--- config.mk ---
export PLATFORM = ihp-sg13g2
export DESIGN_NAME = divider_32bit_flat
export DESIGN_NICKNAME = d
export VERILOG_FILES = /design/src/rtl/div_pkg.sv /design/src/rtl/divider_32bit_if.sv /design/src/rtl/divider_32bit_step.sv /design/src/rtl/divider_32bit.sv /design/src/flat_wrapper.sv
export SDC_FILE = /design/constraint.sdc
export NUM_CORES = 1
export LEC_CHECK = 0
export BUFFER_PORTS_ARGS = -buffer_cell sg13g2_buf_2
export CAP_MARGIN = 20
export CORE_UTILIZATION = 45
export CTS_BUF_LIST = sg13g2_buf_8
export CTS_CLUSTER_DIAMETER = 200
export CTS_CLUSTER_SIZE = 7
export DETAILED_ROUTE_END_ITERATION = 8
export PLACE_DENSITY_LB_ADDON = 0.08
export SYNTH_ARGS = -nofsm -noshare
export SYNTH_HDL_FRONTEND = slang
export SYNTH_HIERARCHICAL = 1
export SYNTH_SLANG_ARGS = --single-unit
--- constraint.sdc ---
create_clock -name clk -period 2.71 [get_ports clk]
set_input_delay 0.271 -clock clk [delete_from_list [all_inputs] [get_ports clk]]
set_output_delay 0.271 -clock clk [all_outputs]
set_load 0.02 [all_outputs]
--- src/rtl/div_pkg.sv ---
// rtl/div_pkg.sv - shared types and constants for the radix-2 divider
package div_pkg;

  localparam int DIV_WIDTH = 32;

  typedef enum logic [1:0] {
    IDLE,
    BUSY,
    DONE
  } div_state_e;

endpackage

--- src/rtl/divider_32bit_if.sv ---
// rtl/divider_32bit_if.sv - operand and result handshakes of the divider
interface divider_32bit_if
  import div_pkg::*;
#(
  parameter int WIDTH = DIV_WIDTH
);
  logic             in_valid;
  logic             in_ready;
  logic [WIDTH-1:0] dividend;
  logic [WIDTH-1:0] divisor;
  logic             out_valid;
  logic             out_ready;
  logic [WIDTH-1:0] quotient;
  logic [WIDTH-1:0] remainder;
  logic             div_by_zero;

  modport master (
    output in_valid, dividend, divisor, out_ready,
    input  in_ready, out_valid, quotient, remainder, div_by_zero
  );

  modport slave (
    input  in_valid, dividend, divisor, out_ready,
    output in_ready, out_valid, quotient, remainder, div_by_zero
  );

  modport monitor (
    input in_valid, dividend, divisor, out_ready,
    input in_ready, out_valid, quotient, remainder, div_by_zero
  );
endinterface

--- src/rtl/divider_32bit_step.sv ---
// rtl/divider_32bit_step.sv - one combinational restoring-division iteration
module divider_32bit_step #(
  parameter int WIDTH = 32
) (
  input  logic [WIDTH:0]   rem_i,
  input  logic [WIDTH-1:0] divisor_i,
  input  logic             bit_i,
  output logic [WIDTH:0]   rem_o,
  output logic             q_o
);
  logic [WIDTH+1:0] shifted;
  logic [WIDTH+1:0] diff;

  // One spare bit above the partial remainder keeps the borrow visible.
  assign shifted = {rem_i, bit_i};
  assign diff    = shifted - {2'b00, divisor_i};
  assign q_o     = ~diff[WIDTH+1];
  assign rem_o   = q_o ? diff[WIDTH:0] : shifted[WIDTH:0];
endmodule

--- src/rtl/divider_32bit.sv ---
// rtl/divider_32bit.sv - multi-cycle unsigned divider, one quotient bit per clock
module divider_32bit
  import div_pkg::*;
#(
  parameter int WIDTH = DIV_WIDTH
) (
  input logic            clk,
  input logic            rst,
  divider_32bit_if.slave bus
);
  localparam int CW = $clog2(WIDTH);

  div_state_e       state_q, state_d;
  logic [CW-1:0]    cnt_q, cnt_d;
  logic [WIDTH-1:0] dvd_q, dvd_d;
  logic [WIDTH-1:0] dvs_q, dvs_d;
  logic [WIDTH:0]   rem_q, rem_d;
  logic [WIDTH-1:0] quo_q, quo_d;
  logic             dbz_q, dbz_d;
  logic [WIDTH:0]   step_rem;
  logic             step_q;

  divider_32bit_step #(.WIDTH(WIDTH)) u_step (
    .rem_i     (rem_q),
    .divisor_i (dvs_q),
    .bit_i     (dvd_q[WIDTH-1]),
    .rem_o     (step_rem),
    .q_o       (step_q)
  );

  always_ff @(posedge clk) begin
    if (rst) begin
      state_q <= IDLE;
      cnt_q   <= '0;
      dvd_q   <= '0;
      dvs_q   <= '0;
      rem_q   <= '0;
      quo_q   <= '0;
      dbz_q   <= 1'b0;
    end else begin
      state_q <= state_d;
      cnt_q   <= cnt_d;
      dvd_q   <= dvd_d;
      dvs_q   <= dvs_d;
      rem_q   <= rem_d;
      quo_q   <= quo_d;
      dbz_q   <= dbz_d;
    end
  end

  always_comb begin
    state_d = state_q;
    cnt_d   = cnt_q;
    dvd_d   = dvd_q;
    dvs_d   = dvs_q;
    rem_d   = rem_q;
    quo_d   = quo_q;
    dbz_d   = dbz_q;
    unique case (state_q)
      IDLE: begin
        if (bus.in_valid) begin
          dvd_d = bus.dividend;
          dvs_d = bus.divisor;
          rem_d = '0;
          if (bus.divisor == '0) begin
            quo_d   = '1;
            rem_d   = {1'b0, bus.dividend};
            dbz_d   = 1'b1;
            state_d = DONE;
          end else begin
            quo_d   = '0;
            dbz_d   = 1'b0;
            cnt_d   = CW'(WIDTH - 1);
            state_d = BUSY;
          end
        end
      end
      BUSY: begin
        // Dividend shifts out MSB-first while quotient bits shift in from the right.
        rem_d = step_rem;
        quo_d = {quo_q[WIDTH-2:0], step_q};
        dvd_d = {dvd_q[WIDTH-2:0], 1'b0};
        cnt_d = cnt_q - 1'b1;
        if (cnt_q == '0) begin
          state_d = DONE;
        end
      end
      DONE: begin
        if (bus.out_ready) begin
          state_d = IDLE;
        end
      end
      default: state_d = IDLE;
    endcase
  end

  assign bus.in_ready    = (state_q == IDLE);
  assign bus.out_valid   = (state_q == DONE);
  assign bus.quotient    = quo_q;
  assign bus.remainder   = rem_q[WIDTH-1:0];
  assign bus.div_by_zero = dbz_q;
endmodule
--- src/flat_wrapper.sv ---
// flat-port wrapper written by rule: the top's interface ports become plain ports
module divider_32bit_flat import div_pkg::*;
#(
  parameter int WIDTH = DIV_WIDTH
)
  (clk, rst, bus_in_valid, bus_dividend, bus_divisor, bus_out_ready, bus_in_ready, bus_out_valid, bus_quotient, bus_remainder, bus_div_by_zero);
  divider_32bit_if #(.WIDTH(WIDTH)) bus_i ();
  input logic clk;
  input logic rst;
  input wire logic [$bits(bus_i.in_valid)-1:0] bus_in_valid;
  input wire logic [$bits(bus_i.dividend)-1:0] bus_dividend;
  input wire logic [$bits(bus_i.divisor)-1:0] bus_divisor;
  input wire logic [$bits(bus_i.out_ready)-1:0] bus_out_ready;
  output wire logic [$bits(bus_i.in_ready)-1:0] bus_in_ready;
  output wire logic [$bits(bus_i.out_valid)-1:0] bus_out_valid;
  output wire logic [$bits(bus_i.quotient)-1:0] bus_quotient;
  output wire logic [$bits(bus_i.remainder)-1:0] bus_remainder;
  output wire logic [$bits(bus_i.div_by_zero)-1:0] bus_div_by_zero;
  assign bus_i.in_valid = bus_in_valid;
  assign bus_i.dividend = bus_dividend;
  assign bus_i.divisor = bus_divisor;
  assign bus_i.out_ready = bus_out_ready;
  assign bus_in_ready = bus_i.in_ready;
  assign bus_out_valid = bus_i.out_valid;
  assign bus_quotient = bus_i.quotient;
  assign bus_remainder = bus_i.remainder;
  assign bus_div_by_zero = bus_i.div_by_zero;
  divider_32bit #(.WIDTH(WIDTH)) u_core (.clk(clk), .rst(rst), .bus(bus_i));
endmodule
Yosys cells after proc, flatten, opt, wreduce, memory -nomap -nowiden
Cells that the tools add are included.

storage, ports and cells
  bits in writable memories = 0
  memories kept = 0
  bits in latches = 0
  memory bits (read-only) = 0
  flip-flop bits (word level) = 137
  logic and storage cells = 42
  input port bits = 68

operators by class
  div/mod/pow operators = 0
  eq/ne operators = 6
  multiplexer cells = 18
  add/sub/neg operators = 2
  bitwise operators = 1
  $lt $le $gt $ge = 0
  $mul = 0
  shift-type cells = 0
  reductions and logical operators = 8

operators with widths
  cell                                                 count
  two-way mux 32 bit                                   4
  one-hot mux 32 bit (2 select lines)                  2
  two-way mux 33 bit                                   2
  one-hot mux 33 bit (2 select lines)                  1
  subtractor 34 x 32 -> 34 bit                         1
  zero test 32 bit                                     1
  two-way mux 5 bit                                    2
  one-hot mux 5 bit (2 select lines)                   1
  two-way mux 2 bit                                    4
  != test 2 bit, second input constant                 3
  one-hot mux 2 bit (3 select lines)                   1
  AND reduction 3 bit                                  2
  zero test 5 bit                                      1
  subtractor 5 x 1 -> 5 bit, second input constant     1
  AND reduction 2 bit                                  2
  equality test 2 x 1 -> 1 bit, second input constant  1
  equality test 2 bit, second input constant           1
  zero test 2 bit                                      1
  != test 2 x 1 -> 1 bit, second input constant        1
  nonzero test 2 bit                                   1
  two-way mux 1 bit                                    1
  NOT 1 bit                                            1

Depth between registers and ports, before layout
Gate-level depths: netlist of the first run.

  depth after elaboration = 4
  depth in mapped cells = 17
  gate-level depth less buffers = 14

Cells and area by module
Netlist of the first run, hierarchy kept.

modules (own cells, without submodules)
  module              cells an instance  instances  sequential area each (µm²)  area an instance (µm²)
  divider_32bit       750                1          6711.5                      12965.6
  divider_32bit_step  362                1          0.0                         3908.0

Least setup slack after synthesis of the first run
Ideal clock, no wire load.

  kind = reg2reg
  from = register u_core.rem_q[13]
  to = register u_core.rem_q[24]
  path slack = 0.520 ns
  stages on the path, launching flop included = 17
  setup time = 0.133 ns
  data arrival time = 2.057 ns
  path buffers = 2
  required time = 2.577 ns
  cells stage by stage = dfrbpq_1 nor2b_2 a221oi_1 nand4_1 a221oi_1 nand2b_1 nand3_1 a221oi_1 o21ai_1 and2_2 a221oi_1 buf_8 buf_16 nor2_2 xor2_1 o21ai_1 a221oi_1

between the ends
  longest elaborated chain between the ends = 3

ends and longest elaborated chain
  item                                 RTL line                  RTL
  start, declared                      divider_32bit.sv:17       logic [WIDTH:0] rem_q, rem_d;
  start signal, assigned               divider_32bit.sv:45       rem_q <= rem_d;
  subtractor 34 x 32 -> 34 bit         divider_32bit_step.sv:16  assign diff = shifted - {2'b00, divisor_i};
  two-way mux 33 bit                   divider_32bit_step.sv:18  assign rem_o = q_o ? diff[WIDTH:0] : shifted[WIDTH:0];
  net u_core.step_rem[24]              divider_32bit.sv:20       logic [WIDTH:0] step_rem;
  one-hot mux 33 bit (2 select lines)  divider_32bit.sv:59       unique case (state_q)

The timed path passes the listed nets, and every way through them passes these cells.
A chain may end at the register's enable or synchronous reset.

Worst setup path after layout of the first run
  from = register u_core.dvs_q[23]
  to = register u_core.rem_q[26]

between the ends
  longest elaborated chain between the ends = 3

ends and longest elaborated chain
  item                                 RTL line                  RTL
  start, declared                      divider_32bit.sv:16       logic [WIDTH-1:0] dvs_q, dvs_d;
  start signal, assigned               divider_32bit.sv:44       dvs_q <= dvs_d;
  subtractor 34 x 32 -> 34 bit         divider_32bit_step.sv:16
  two-way mux 33 bit                   divider_32bit_step.sv:18
  net u_core.step_rem[26]              divider_32bit.sv:20
  one-hot mux 33 bit (2 select lines)  divider_32bit.sv:59

The timed path passes the listed nets, and every way through them passes these cells.

==> impl_metrics.py, run 1 <==
metrics = {
    "setup_path": {
        "cp_num_buf_inv": 2,
        "cp_common_cell": "a221oi_1",
        "start_kind": "flip-flop",
        "slowest_stage": "dfrbpq_1",
        "reg2reg_depth": 16,
        "critPathMaxFanout": 7,
        "cp_slowest_stage_delay_ns": 0.27,
        "rrSetupSlack_ns": 0.16,
        "crit_family": "compound AO/OA/AOI/OAI gates",
        "crit_type": "flip-flop to flip-flop",
        "cp.arrival_ns": 2.71,
        "r2r-start": "u_core/dvs_q[23]$_SDFFE_PP0P_",
        "endpoint_kind": "flip-flop",
        "path_cells": "nand2b_1, nand2b_1, a221oi_1, or3_1, and4_1, nand3_1, a221oi_1, o21ai_1, and2_2, a221oi_1, buf_2, buf_2, nor2_2, xor2_1, o21ai_1, a221oi_1",
        "regToRegEndpoint": "u_core/rem_q[26]$_SDFFE_PP0P_",
        "required_ns": 2.87,
    },
    "hold_path": {
        "whs_endpoint": "u_core/dvs_q[10]$_SDFFE_PP0P_",
        "worstHoldPathType": "primary input to flip-flop",
        "hp-start": "bus_divisor[10]",
        "holdPathStages": 3,
    },
    "routing": {
        "num_vias": 8129,
        "antenna_left": 0,
        "post_drt_wl_per_cell_microns": 24.68,
        "drtIter0Drc": 358,
        "drt-total-wl_microns": 35570,
        "avgViaCountPerCell": 5.641,
        "firstDrtPassIters": 6,
        "remaining_drc_errors": 0,
    },
    "global_route": {
        "grt_max_degree": 17,
        "grt_pass1_vias": 8433,
        "grt_usage_pct": 9.042,
        "overflow": 0,
        "grt_first_pass_wirelength_microns": 55450,
        "antenna_found_initial": 0,
    },
    "sta": {
        "setup_violations": 0,
        "hold_violations": 0,
        "setup_tns_ns": 0,
        "relSlewSlack_pct": 87.38,
        "fin_worst_skew_ns": 0.01515,
        "fin_crit_sh_pct": 93.97,
        "drv_slew": 0,
        "worst_pin_slew_ns": 0.3163,
        "drv_fanout": 1,
        "layout_min_cycle_time_ns": 2.546,
        "fmax_mhz": 392.7,
    },
    "clock_network": {
        "clock_latency_ns": 0.31,
        "cts_buffers": 49,
        "cts.hold.buffers_added": 0,
        "h-tree-depth": 5,
        "clock_sinks": 137,
        "clockBufferDepth": 3,
        "cts_tree": "done",
        "clkTransAtPathRegs_ns": 0.03,
        "cts-root-buf": "buf_8",
    },
    "cells_and_area": {
        "area_growth_pct": 16.84,
        "final_util_pct": 54.06,
        "fillerInstances": 2148,
        "finalNetCount": 1502,
        "diodes": 0,
        "drive_above_1_share_pct": 19.36,
    },
    "floorplanning": {
        "chipHeight_microns": 228.6,
        "rows": 50,
        "dieArea_sq_um": 52280,
        "tap_cells": 0,
        "core_area_sq_um": 36470,
        "dieWidth_microns": 228.6,
        "start_util_pct": 46.27,
        "io_pins": 135,
    },
    "synth": {
        "synth_top_cell_by_area": "dfrbpq_1",
        "synthDistinctLibCells": 42,
        "synth_common_cells": "137 x dfrbpq_1, 119 x nor2_1, 99 x o21ai_1",
        "synth_area_per_cell_sq_um": 15.17,
        "synth_seq_cells": 137,
        "yosysMostFrequentCell": "dfrbpq_1",
        "syn_area_sq_um": 16870,
        "synth_top_area_share_pct": 39.77,
        "ys.flop_type": "dfrbpq_1",
        "synthesis.instances": 1112,
        "ys_warn_count": 5,
        "seq_area_frac_synth_pct": 39.77,
        "synth_area_leaders": "dfrbpq_1 40%, o21ai_1 5.3%, nor2_1 5.1%, a221oi_1 4.1%, nand2_1 3.9%",
    },
    "power": {
        "powerDensity_nw_per_um2": 348.5,
        "leakage_nw": 1137,
        "ir_worst_vdd_uv": 10920,
    },
    "place": {
        "io_buffers": 134,
        "place_congestion": 0.4910,
        "dp_hpwl_microns": 28210,
    },
    "run_status": {
        "violations": "fanout limit",
        "outcome": "finished with violations",
    },
    "job": {
        "max_cap_violations": 0,
    },
}
power by group:
part | total [mW] | internal (mW) | switching (mW)
registers | 3.17 | 3.02 | 0.149
clock network | 2.03 | 1.33 | 0.698
logic | 1.67 | 0.740 | 0.926
total | 6.87 | 5.10 | 1.77
layout by cell type (no fill, tap or decap), types with 3 or more instances in the layout:
| cell type | n |
|---|---|
| inv_1 | 71 |
| nor2b_1 | 24 |
| xnor2_1 | 36 |
| a221oi_1 | 48 |
| dfrbpq_2 | 5 |
| buf_8 | 52 |
| nor2_2 | 28 |
| dfrbpq_1 | 132 |
| or2_1 | 5 |
| and4_1 | 5 |
| buf_2 | 137 |
| nand2b_1 | 30 |
| nor2_1 | 119 |
| tiehi | 137 |
| nor3_2 | 30 |
| nand3_1 | 44 |
| nor2b_2 | 5 |
| a21o_1 | 12 |
| or3_1 | 6 |
| or2_2 | 3 |
| o21ai_1 | 99 |
| nand3b_1 | 4 |
| mux2_1 | 33 |
| nand2_1 | 91 |
| a21oi_1 | 65 |
| nor3_1 | 44 |
| nor4_2 | 9 |
| xor2_1 | 29 |
| a22oi_1 | 8 |
| a21oi_2 | 3 |
| and2_1 | 6 |
| buf_1 | 107 |
registers in the layout, indices dropped and copies added (netlist names):
signal                  cells
u_core/bus.div_by_zero      1
u_core/bus.quotient        32
u_core/cnt_q                5
u_core/dvd_q               32
u_core/dvs_q               32
u_core/rem_q               33
u_core/state_q              2
per-layer routing:
| metal | wire length (microns) | track usage [%] | vias to the layer above |
|---|---|---|---|
| Metal2 | 19060 | 21.67 | 3668 |
| Metal4 | 426 | 0.05851 | 0 |
| Metal3 | 16080 | 15.05 | 78 |
| Metal5 | 0 | 0 | - |
| Metal1 | - | - | 4383 |
through the flow:
step           std cells  hold slack (ns)  power [mW]  instance area, sq um  setup WS (ns)
2_1_floorplan       1248           0.2776       4.524                 17860         0.5200
3_3_place_gp        1373           0.3009       4.787                 18380         0.1055
3_5_place_dp        1373           0.3017       4.800                 18380       0.002708
4_1_cts             1431           0.1267       6.837                 19590       0.003681
5_1_grt             1441           0.1110       7.188                 19720      -0.007902
6_report            1441           0.1488       6.870                 19720         0.1635
how the worst max path moves through the flow:
stage	start	to	cells past startpoint
after floorplan	u_core/rem_q[13]$_SDFFE_PP0P_	u_core/rem_q[24]$_SDFFE_PP0P_	16
after global placement	u_core/rem_q[13]$_SDFFE_PP0P_	u_core/rem_q[14]$_SDFFE_PP0P_	16
after detailed placement	u_core/rem_q[13]$_SDFFE_PP0P_	u_core/rem_q[13]$_SDFFE_PP0P_	16
after CTS	u_core/rem_q[13]$_SDFFE_PP0P_	u_core/rem_q[13]$_SDFFE_PP0P_	16
after global routing	u_core/rem_q[1]$_SDFFE_PP0P_	u_core/rem_q[26]$_SDFFE_PP0P_	16
final	u_core/dvs_q[23]$_SDFFE_PP0P_	u_core/rem_q[26]$_SDFFE_PP0P_	16
final cells by class:
type / count / area [sq um] / share of cell area [%]
inverters: 65 / 362.9 / 1.841
flip-flops and latches: 137 / 6721 / 34.09
repair buffers: 248 / 2105 / 10.68
clock buffers: 49 / 1156 / 5.862
clock inverters: 9 / 48.99 / 0.2485
tie cells: 137 / 994.3 / 5.043
multi-input cells: 796 / 8328 / 42.24
tightest hold or removal path, cell delays in order:
cell	delay [ns]
buf_2	0.07
nand2_1	0.03
a21oi_1	0.05
cell families (layout without fill, tap and decap cells):
kind of cell	count (synthesis)	after routing	share of synthesized area, %
muxes	33	33	3.548
buffers and inverters	178	371	10.91
other	1	137	0.04301
DFF	137	137	39.77
and+or+nand+nor	463	463	25.51
AOI/OAI and AO/OA	235	235	14.62
xor gates and xnor gates	65	65	5.591
what timing repair did:
item / CTS / global route
resized for setup: 0 / 13
pin swaps: 1 / 7
gates cloned: 0 / 0
setup buffers: 0 / 10
endpoints found under the setup margin: 3 / 29
(Power assumes the default switching activity.)
==> inputs of run 2 (changes only) <==
--- a/config.mk
+++ b/config.mk
@@ -7,12 +7,14 @@
 export LEC_CHECK = 0
 export BUFFER_PORTS_ARGS = -buffer_cell sg13g2_buf_2
 export CAP_MARGIN = 20
+export CORE_MARGIN = 35
 export CORE_UTILIZATION = 45
 export CTS_BUF_LIST = sg13g2_buf_8
 export CTS_CLUSTER_DIAMETER = 200
 export CTS_CLUSTER_SIZE = 7
 export DETAILED_ROUTE_END_ITERATION = 8
 export PLACE_DENSITY_LB_ADDON = 0.08
+export RECOVER_POWER = 100
 export SYNTH_ARGS = -nofsm -noshare
 export SYNTH_HDL_FRONTEND = slang
 export SYNTH_HIERARCHICAL = 1
==> run 2 against run 1 <==
  * The run still ends with fanout limit unresolved
  * Utilization down 0.78 points
  * Worst setup slack lost 0.00091 ns
  * Clock power about the same
  * Non-clock buffer count grew 3
  * First-iteration DRC count up 23%
  * Die area increased by 33%
  * Clock skew shrank 0.0071 ns
  * Cell count is 0.21% higher
  * Worst hold slack lost 0.00091 ns
  * Total power up 0.34%
==> impl_metrics.py, run 2 (synthesis gave the netlist of run 1 again) <==
metrics = {
    "run_status": {
        "outcome": "finished with violations",
        "violations": "fanout limit",
    },
    "cells_and_area": {
        "final_util_pct": 53.28,
        "mostFrequentLayoutCell": "buf_1",
        "regMostFlops": "u_core/rem_q",
        "area_growth_pct": 15.44,
        "final_cell_mix": "174 x buf_1, 137 x tiehi, 125 x dfrbpq_1, 120 x nor2_1, 99 x o21ai_1",
        "instances_no_fill": 1444,
        "finalNetCount": 1505,
        "largest_register_ffs": 33,
        "fin_area_sq_um": 19480,
        "drive_above_1_share_pct": 13.50,
        "diodes": 0,
    },
    "global_route": {
        "grt_first_pass_wirelength_microns": 58640,
        "grt_pass1_vias": 8617,
        "grt_usage_pct": 7.302,
        "grt_max_degree": 17,
        "antenna_found_initial": 0,
        "overflow": 0,
    },
    "clock_network": {
        "cts.hold.buffers_added": 0,
        "cts-root-buf": "buf_8",
        "cts_buffers": 49,
        "h-tree-depth": 5,
        "clkTransAtPathRegs_ns": 0.03,
        "clock_sinks": 137,
        "clockBufferDepth": 3,
        "cts_tree": "done",
        "clock_latency_ns": 0.31,
    },
    "setup_path": {
        "critPathMaxFanout": 8,
        "cp_num_buf_inv": 2,
        "crit_start": "u_core/dvs_q[24]$_SDFFE_PP0P_",
        "r2r-start": "u_core/dvs_q[24]$_SDFFE_PP0P_",
        "cp_common_cell": "a221oi_1",
        "slowest_stage": "dfrbpq_1",
        "endpoint_kind": "flip-flop",
        "rrSetupSlack_ns": 0.16,
        "crit_type": "flip-flop to flip-flop",
        "start_kind": "flip-flop",
        "cp_slowest_stage_delay_ns": 0.25,
        "cp.arrival_ns": 2.70,
        "path_cells": "nor2b_1, nor4_1, a221oi_1, or3_1, and4_1, nand3_1, a221oi_1, o21ai_1, and2_2, a221oi_1, buf_4, buf_8, nor2_2, xnor2_1, o21ai_1, a221oi_1",
        "crit_family": "compound AO/OA/AOI/OAI gates",
        "required_ns": 2.87,
    },
    "sta": {
        "rsz0062_at_grt": "true",
        "fmax_mhz": 392.6,
        "fin_worst_skew_ns": 0.008075,
        "setup_violations": 0,
        "worst_pin_slew_ns": 0.3035,
        "hold_violations": 0,
        "fin_crit_sh_pct": 94.00,
        "relSlewSlack_pct": 87.89,
        "worst_slack_ns": 0.1626,
        "layout_min_cycle_time_ns": 2.547,
        "drv_slew": 0,
        "drv_fanout": 1,
    },
    "routing": {
        "firstDrtPassIters": 5,
        "routed.top_layer": "Metal4",
        "avgViaCountPerCell": 5.740,
        "wl_metal4_microns": 804,
        "wl_metal2_microns": 19640,
        "post_drt_wl_per_cell_microns": 26.98,
        "num_vias": 8288,
        "remaining_drc_errors": 0,
        "wl_metal3_microns": 18520,
        "antenna_left": 0,
        "drt-total-wl_microns": 38960,
        "drtIter0Drc": 439,
    },
    "job": {
        "max_cap_violations": 0,
    },
    "power": {
        "pwr-share-clk_pct": 29.3,
        "power.switching_mw": 1.794,
        "powerDensity_nw_per_um2": 353.9,
        "power_frac_comb_pct": 24.7,
        "leakage_nw": 1149,
        "ir_worst_vdd_uv": 4688,
        "intPower_mw": 5.099,
        "swShare_pct": 26.02,
        "power_frac_seq_pct": 46.0,
    },
    "place": {
        "dp_hpwl_microns": 31340,
        "place_inst": 1374,
        "placed_area_sq_um": 18370,
        "place_congestion": 0.5196,
        "dp_slack_ns": 0.02081,
        "io_buffers": 134,
    },
    "floorplanning": {
        "rows": 50,
        "core_area_sq_um": 36560,
        "start_util_pct": 46.15,
        "chipHeight_microns": 263.6,
        "dieWidth_microns": 263.6,
        "dieArea_sq_um": 69510,
        "io_pins": 135,
        "tap_cells": 0,
    },
    "hold_path": {
        "worstHoldPathType": "primary input to flip-flop",
        "hp-start": "bus_divisor[17]",
    },
}
run 2: cell count changes in the layout (fill, tap and decap cells not counted), moves of 3 or more:
cell      before  now
nor3_1        44   69
buf_1        107  174
dfrbpq_2       5   12
dfrbpq_1     132  125
nor3_2        30    5
buf_4          1    4
buf_2        137   69
run 2: path summary, 6_finish.rpt:
| kind | endpoint | depth (start not counted) |
|---|---|---|
| min reg2reg | u_core/bus.div_by_zero$_SDFFE_PP0P_ | 2 |
| max reg2reg | u_core/rem_q[10]$_SDFFE_PP0P_ | 16 |
| min | u_core/dvs_q[17]$_SDFFE_PP0P_ | 3 |
| max | u_core/rem_q[10]$_SDFFE_PP0P_ | 16 |
run 2: final cells by class:
cell class | count | area [sq um]
tie cells | 137 | 994.3
flip-flops and latches | 137 | 6733
clock inverters | 9 | 48.99
repair buffers | 251 | 2063
clock buffers | 49 | 1156
inverters | 65 | 366.5
multi-input cells | 796 | 8118
fillers | 2184 | 17080
run 2: repair_timing:
item / 4_1_cts / 5_1_grt
pin swaps: 1 / 17
setup endpoints to repair: 5 / 30
gates cloned: 0 / 0
setup buffers: 0 / 12
gates resized for setup: 1 / 33
run 2: worst min-delay path, cell delays in order:
cell and delay [ns]:
buf_2 0.06, nand2_1 0.03, a21oi_1 0.05
run 2: power groups by stage:
stage / sequential, mW / combinational, mW / clock, mW
after global routing: 3.20 / 1.88 / 2.15
after floorplan: 3.17 / 1.36 / 0
after CTS: 3.17 / 1.65 / 2.05
after detailed placement: 3.19 / 1.63 / 0
after global placement: 3.18 / 1.63 / 0
final: 3.17 / 1.70 / 2.02
run 2: per-stage QoR:
step	setup TNS, ns	hold slack (ns)	power (mW)
detailed placement	0	0.2931	4.820
global placement	0	0.2892	4.815
global route	-0.05811	0.1273	7.227
CTS	0	0.1318	6.867
finish	0	0.1479	6.894
floorplan	0	0.2776	4.524
run 2: per-layer routing:
metal / global-route usage (%) / vias to the layer above
Metal5: 0 / -
Metal4: 0.07982 / 0
Metal3: 12.65 / 114
Metal2: 16.87 / 3785
Metal1: - / 4389
==> inputs of run 3 (changes only) <==
--- a/config.mk
+++ b/config.mk
@@ -15,7 +15,7 @@
 export DETAILED_ROUTE_END_ITERATION = 8
 export PLACE_DENSITY_LB_ADDON = 0.08
 export RECOVER_POWER = 100
+export SKIP_LAST_GASP = 1
 export SYNTH_ARGS = -nofsm -noshare
 export SYNTH_HDL_FRONTEND = slang
-export SYNTH_HIERARCHICAL = 1
 export SYNTH_SLANG_ARGS = --single-unit
==> run 3 against run 2 <==
  * The flow still finishes with violations (fanout limit)
  * Design area shrank 3.4%
  * Sequential power grew 4%
  * Critical path type unchanged
  * Clock power is essentially flat
  * Total power grew 13%
  * Count of clock-buffer cells in the layout is the same
  * Worst hold slack lost 0.00096 ns
==> impl_metrics.py, run 3 <==
metrics = {
    "setup_path": {
        "cp_num_buf_inv": 2,
        "cp_slowest_stage_delay_ns": 0.27,
        "endpoint_kind": "flip-flop",
        "r2r-start": "u_core.rem_q[12]$_SDFFE_PP0P_",
        "cp.arrival_ns": 2.61,
        "critPathMaxFanout": 8,
        "slowest_stage": "dfrbpq_1",
        "crit_family": "simple AND/OR/NAND/NOR gates",
        "crit_type": "flip-flop to flip-flop",
        "reg2reg_depth": 14,
        "rrSetupSlack_ns": 0.29,
        "path_cells": "nor2b_1, nor4_1, nand4_1, nor3_1, a21oi_1, a221oi_1, a21o_1, nand3_1, buf_1, buf_1, nand3b_1, xnor2_1, a221oi_1, nor2_1",
        "start_kind": "flip-flop",
        "required_ns": 2.90,
        "regToRegEndpoint": "u_core.rem_q[8]$_SDFFE_PP0P_",
    },
    "power": {
        "leakage_nw": 1003,
        "ir_worst_vdd_uv": 8214,
        "total_power_mw": 7.771,
        "powerDensity_nw_per_um2": 413.0,
    },
    "global_route": {
        "metal3_usage_pct": 14.30,
        "busiest_layer": "Metal2",
        "grt_max_degree": 17,
        "grt_pass1_vias": 8577,
        "grt_util_metal4_pct": 0.2669,
        "overflow": 0,
        "grt_usage_pct": 7.956,
        "grt_first_pass_wirelength_microns": 59590,
        "antenna_found_initial": 0,
        "grt.metal2_usage_pct": 17.56,
    },
    "sta": {
        "worst_pin_slew_ns": 0.4008,
        "setup_violations": 0,
        "hold_violations": 0,
        "fin_worst_skew_ns": 0.006421,
        "setup_tns_ns": 0,
        "drv_fanout": 1,
        "fin_crit_sh_pct": 89.41,
        "layout_min_cycle_time_ns": 2.423,
        "relSlewSlack_pct": 84.01,
        "hold_slack_ns": 0.1469,
        "rsz0062_at_grt": "false",
        "drv_slew": 0,
        "fmax_mhz": 412.7,
    },
    "synth": {
        "synth_top_cell_by_area": "dfrbpq_1",
        "ys.flop_type": "dfrbpq_1",
        "seq_area_frac_synth_pct": 42.77,
        "synth_area_leaders": "dfrbpq_1 43%, a21oi_1 10%, nand2_1 8.9%, o21ai_1 5.8%, buf_1 5.3%",
        "synth_seq_cells": 137,
        "yosysMostFrequentCell": "nand2_1",
        "synthDistinctLibCells": 34,
        "synth_area_per_cell_sq_um": 13.85,
        "ys_warn_count": 1,
        "synth_top_area_share_pct": 42.77,
        "synth_common_cells": "192 x nand2_1, 176 x a21oi_1, 137 x dfrbpq_1",
        "syn_area_sq_um": 15690,
        "synthesis.instances": 1133,
    },
    "clock_network": {
        "clock_latency_ns": 0.31,
        "clkTransAtPathRegs_ns": 0.03,
        "cts-root-buf": "buf_8",
        "clockBufferDepth": 3,
        "cts_buffers": 49,
        "clock_sinks": 137,
        "cts_tree": "done",
        "h-tree-depth": 5,
    },
    "run_status": {
        "outcome": "finished with violations",
        "violations": "fanout limit",
    },
    "cells_and_area": {
        "largest_register_ffs": 33,
        "mostFrequentLayoutCell": "nand2_1",
        "final_cell_mix": "192 x nand2_1, 176 x a21oi_1, 170 x buf_1, 137 x dfrbpq_1, 137 x tiehi",
        "final_util_pct": 55.68,
        "area_growth_pct": 19.91,
        "finalNetCount": 1504,
        "drive_above_1_share_pct": 8.593,
        "diodes": 0,
        "regMostFlops": "u_core.rem_q",
    },
    "job": {
        "max_cap_violations": 0,
    },
    "place": {
        "dp_hpwl_microns": 32540,
        "io_buffers": 134,
        "place_congestion": 0.5213,
    },
    "floorplanning": {
        "tap_cells": 0,
        "dieWidth_microns": 256.7,
        "chipHeight_microns": 256.7,
        "rows": 48,
        "dieArea_sq_um": 65910,
        "core_area_sq_um": 33790,
        "io_pins": 135,
        "start_util_pct": 46.43,
    },
    "routing": {
        "post_drt_wl_per_cell_microns": 27.74,
        "antenna_left": 0,
        "avgViaCountPerCell": 5.694,
        "firstDrtPassIters": 5,
        "remaining_drc_errors": 0,
        "drt-total-wl_microns": 40030,
        "drtIter0Drc": 390,
        "num_vias": 8216,
    },
    "hold_path": {
        "hp-start": "bus_divisor[10]",
        "worstHoldPathType": "primary input to flip-flop",
        "holdPathStages": 3,
        "whs_endpoint": "u_core.dvs_q[10]$_SDFFE_PP0P_",
    },
}
[run 3: cell types whose count changed in the layout (fill, tap and decap cells not counted), sizes merged, moves of 32 or more]
cell	before	now
a21oi	68	179
inv	74	32
nand2	92	192
nand3	44	12
nor2	147	101
nor3	74	19
[run 3: logic make-up (layout without fill, tap and decap cells)]
family / count (synthesis) / in the layout / synth area share, %
xor gates and xnor gates: 62 / 62 / 5.736
muxes: 12 / 12 / 1.388
buffers and inverters: 145 / 319 / 6.765
other: 1 / 137 / 0.04625
AOI/OAI and AO/OA: 318 / 318 / 19.46
DFF: 137 / 137 / 42.77
and+or+nand+nor: 458 / 458 / 23.83
[run 3: worst max path at each step]
stage,startpoint,to,depth (start not counted)
floorplan,u_core.dvs_q[17]$_SDFFE_PP0P_,u_core.rem_q[14]$_SDFFE_PP0P_,16
global placement,u_core.dvs_q[1]$_SDFFE_PP0P_,u_core.rem_q[8]$_SDFFE_PP0P_,14
detailed placement,u_core.dvs_q[1]$_SDFFE_PP0P_,u_core.rem_q[8]$_SDFFE_PP0P_,14
CTS,u_core.dvs_q[1]$_SDFFE_PP0P_,u_core.rem_q[8]$_SDFFE_PP0P_,14
global route,u_core.rem_q[12]$_SDFFE_PP0P_,u_core.rem_q[8]$_SDFFE_PP0P_,14
finish,u_core.rem_q[12]$_SDFFE_PP0P_,u_core.rem_q[8]$_SDFFE_PP0P_,14
[run 3: metrics by stage]
stage / cell area, sq um / worst slack, ns / std cells
6_report: 18820 / 0.2871 / 1443
5_1_grt: 18820 / 0.02958 / 1443
4_1_cts: 18890 / 0.04456 / 1437
3_5_place_dp: 17680 / 0.07129 / 1379
3_3_place_gp: 17680 / 0.2556 / 1379
2_1_floorplan: 16680 / 0.7543 / 1269
[run 3: power breakdown]
part / switching (mW) / total (mW) / internal, mW
combinational: 1.45 / 2.43 / 0.980
clock: 0.696 / 2.03 / 1.33
sequential: 0.204 / 3.31 / 3.11
total: 2.35 / 7.77 / 5.42
[run 3: repair_timing]
item / in CTS / in global routing
resized for setup: 0 / 2
setup endpoints to repair: 0 / 30
setup buffers: 0 / 6
hold buffers: 0 / 0
[run 3: final cells by class]
class,instances,area (sq um)
Clock inverter,9,48.99
Tie cell,137,994.3
Inverter,23,125.2
Sequential cell,137,6711
Clock buffer,49,1156
Multi-Input combinational cell,850,7929
Timing Repair Buffer,238,1851
Fill cell,2026,14980
[run 3: tightest hold or removal path, stage by stage]
cell and delay [ns]:
buf_2 0.06, nand2_1 0.03, a21oi_1 0.05
[run 3: routing by layer]
layer	routed length, microns	part of all wire [%]
Metal2	19250	48
Metal4	818	2.0
Metal5	0	0
Metal3	19960	50
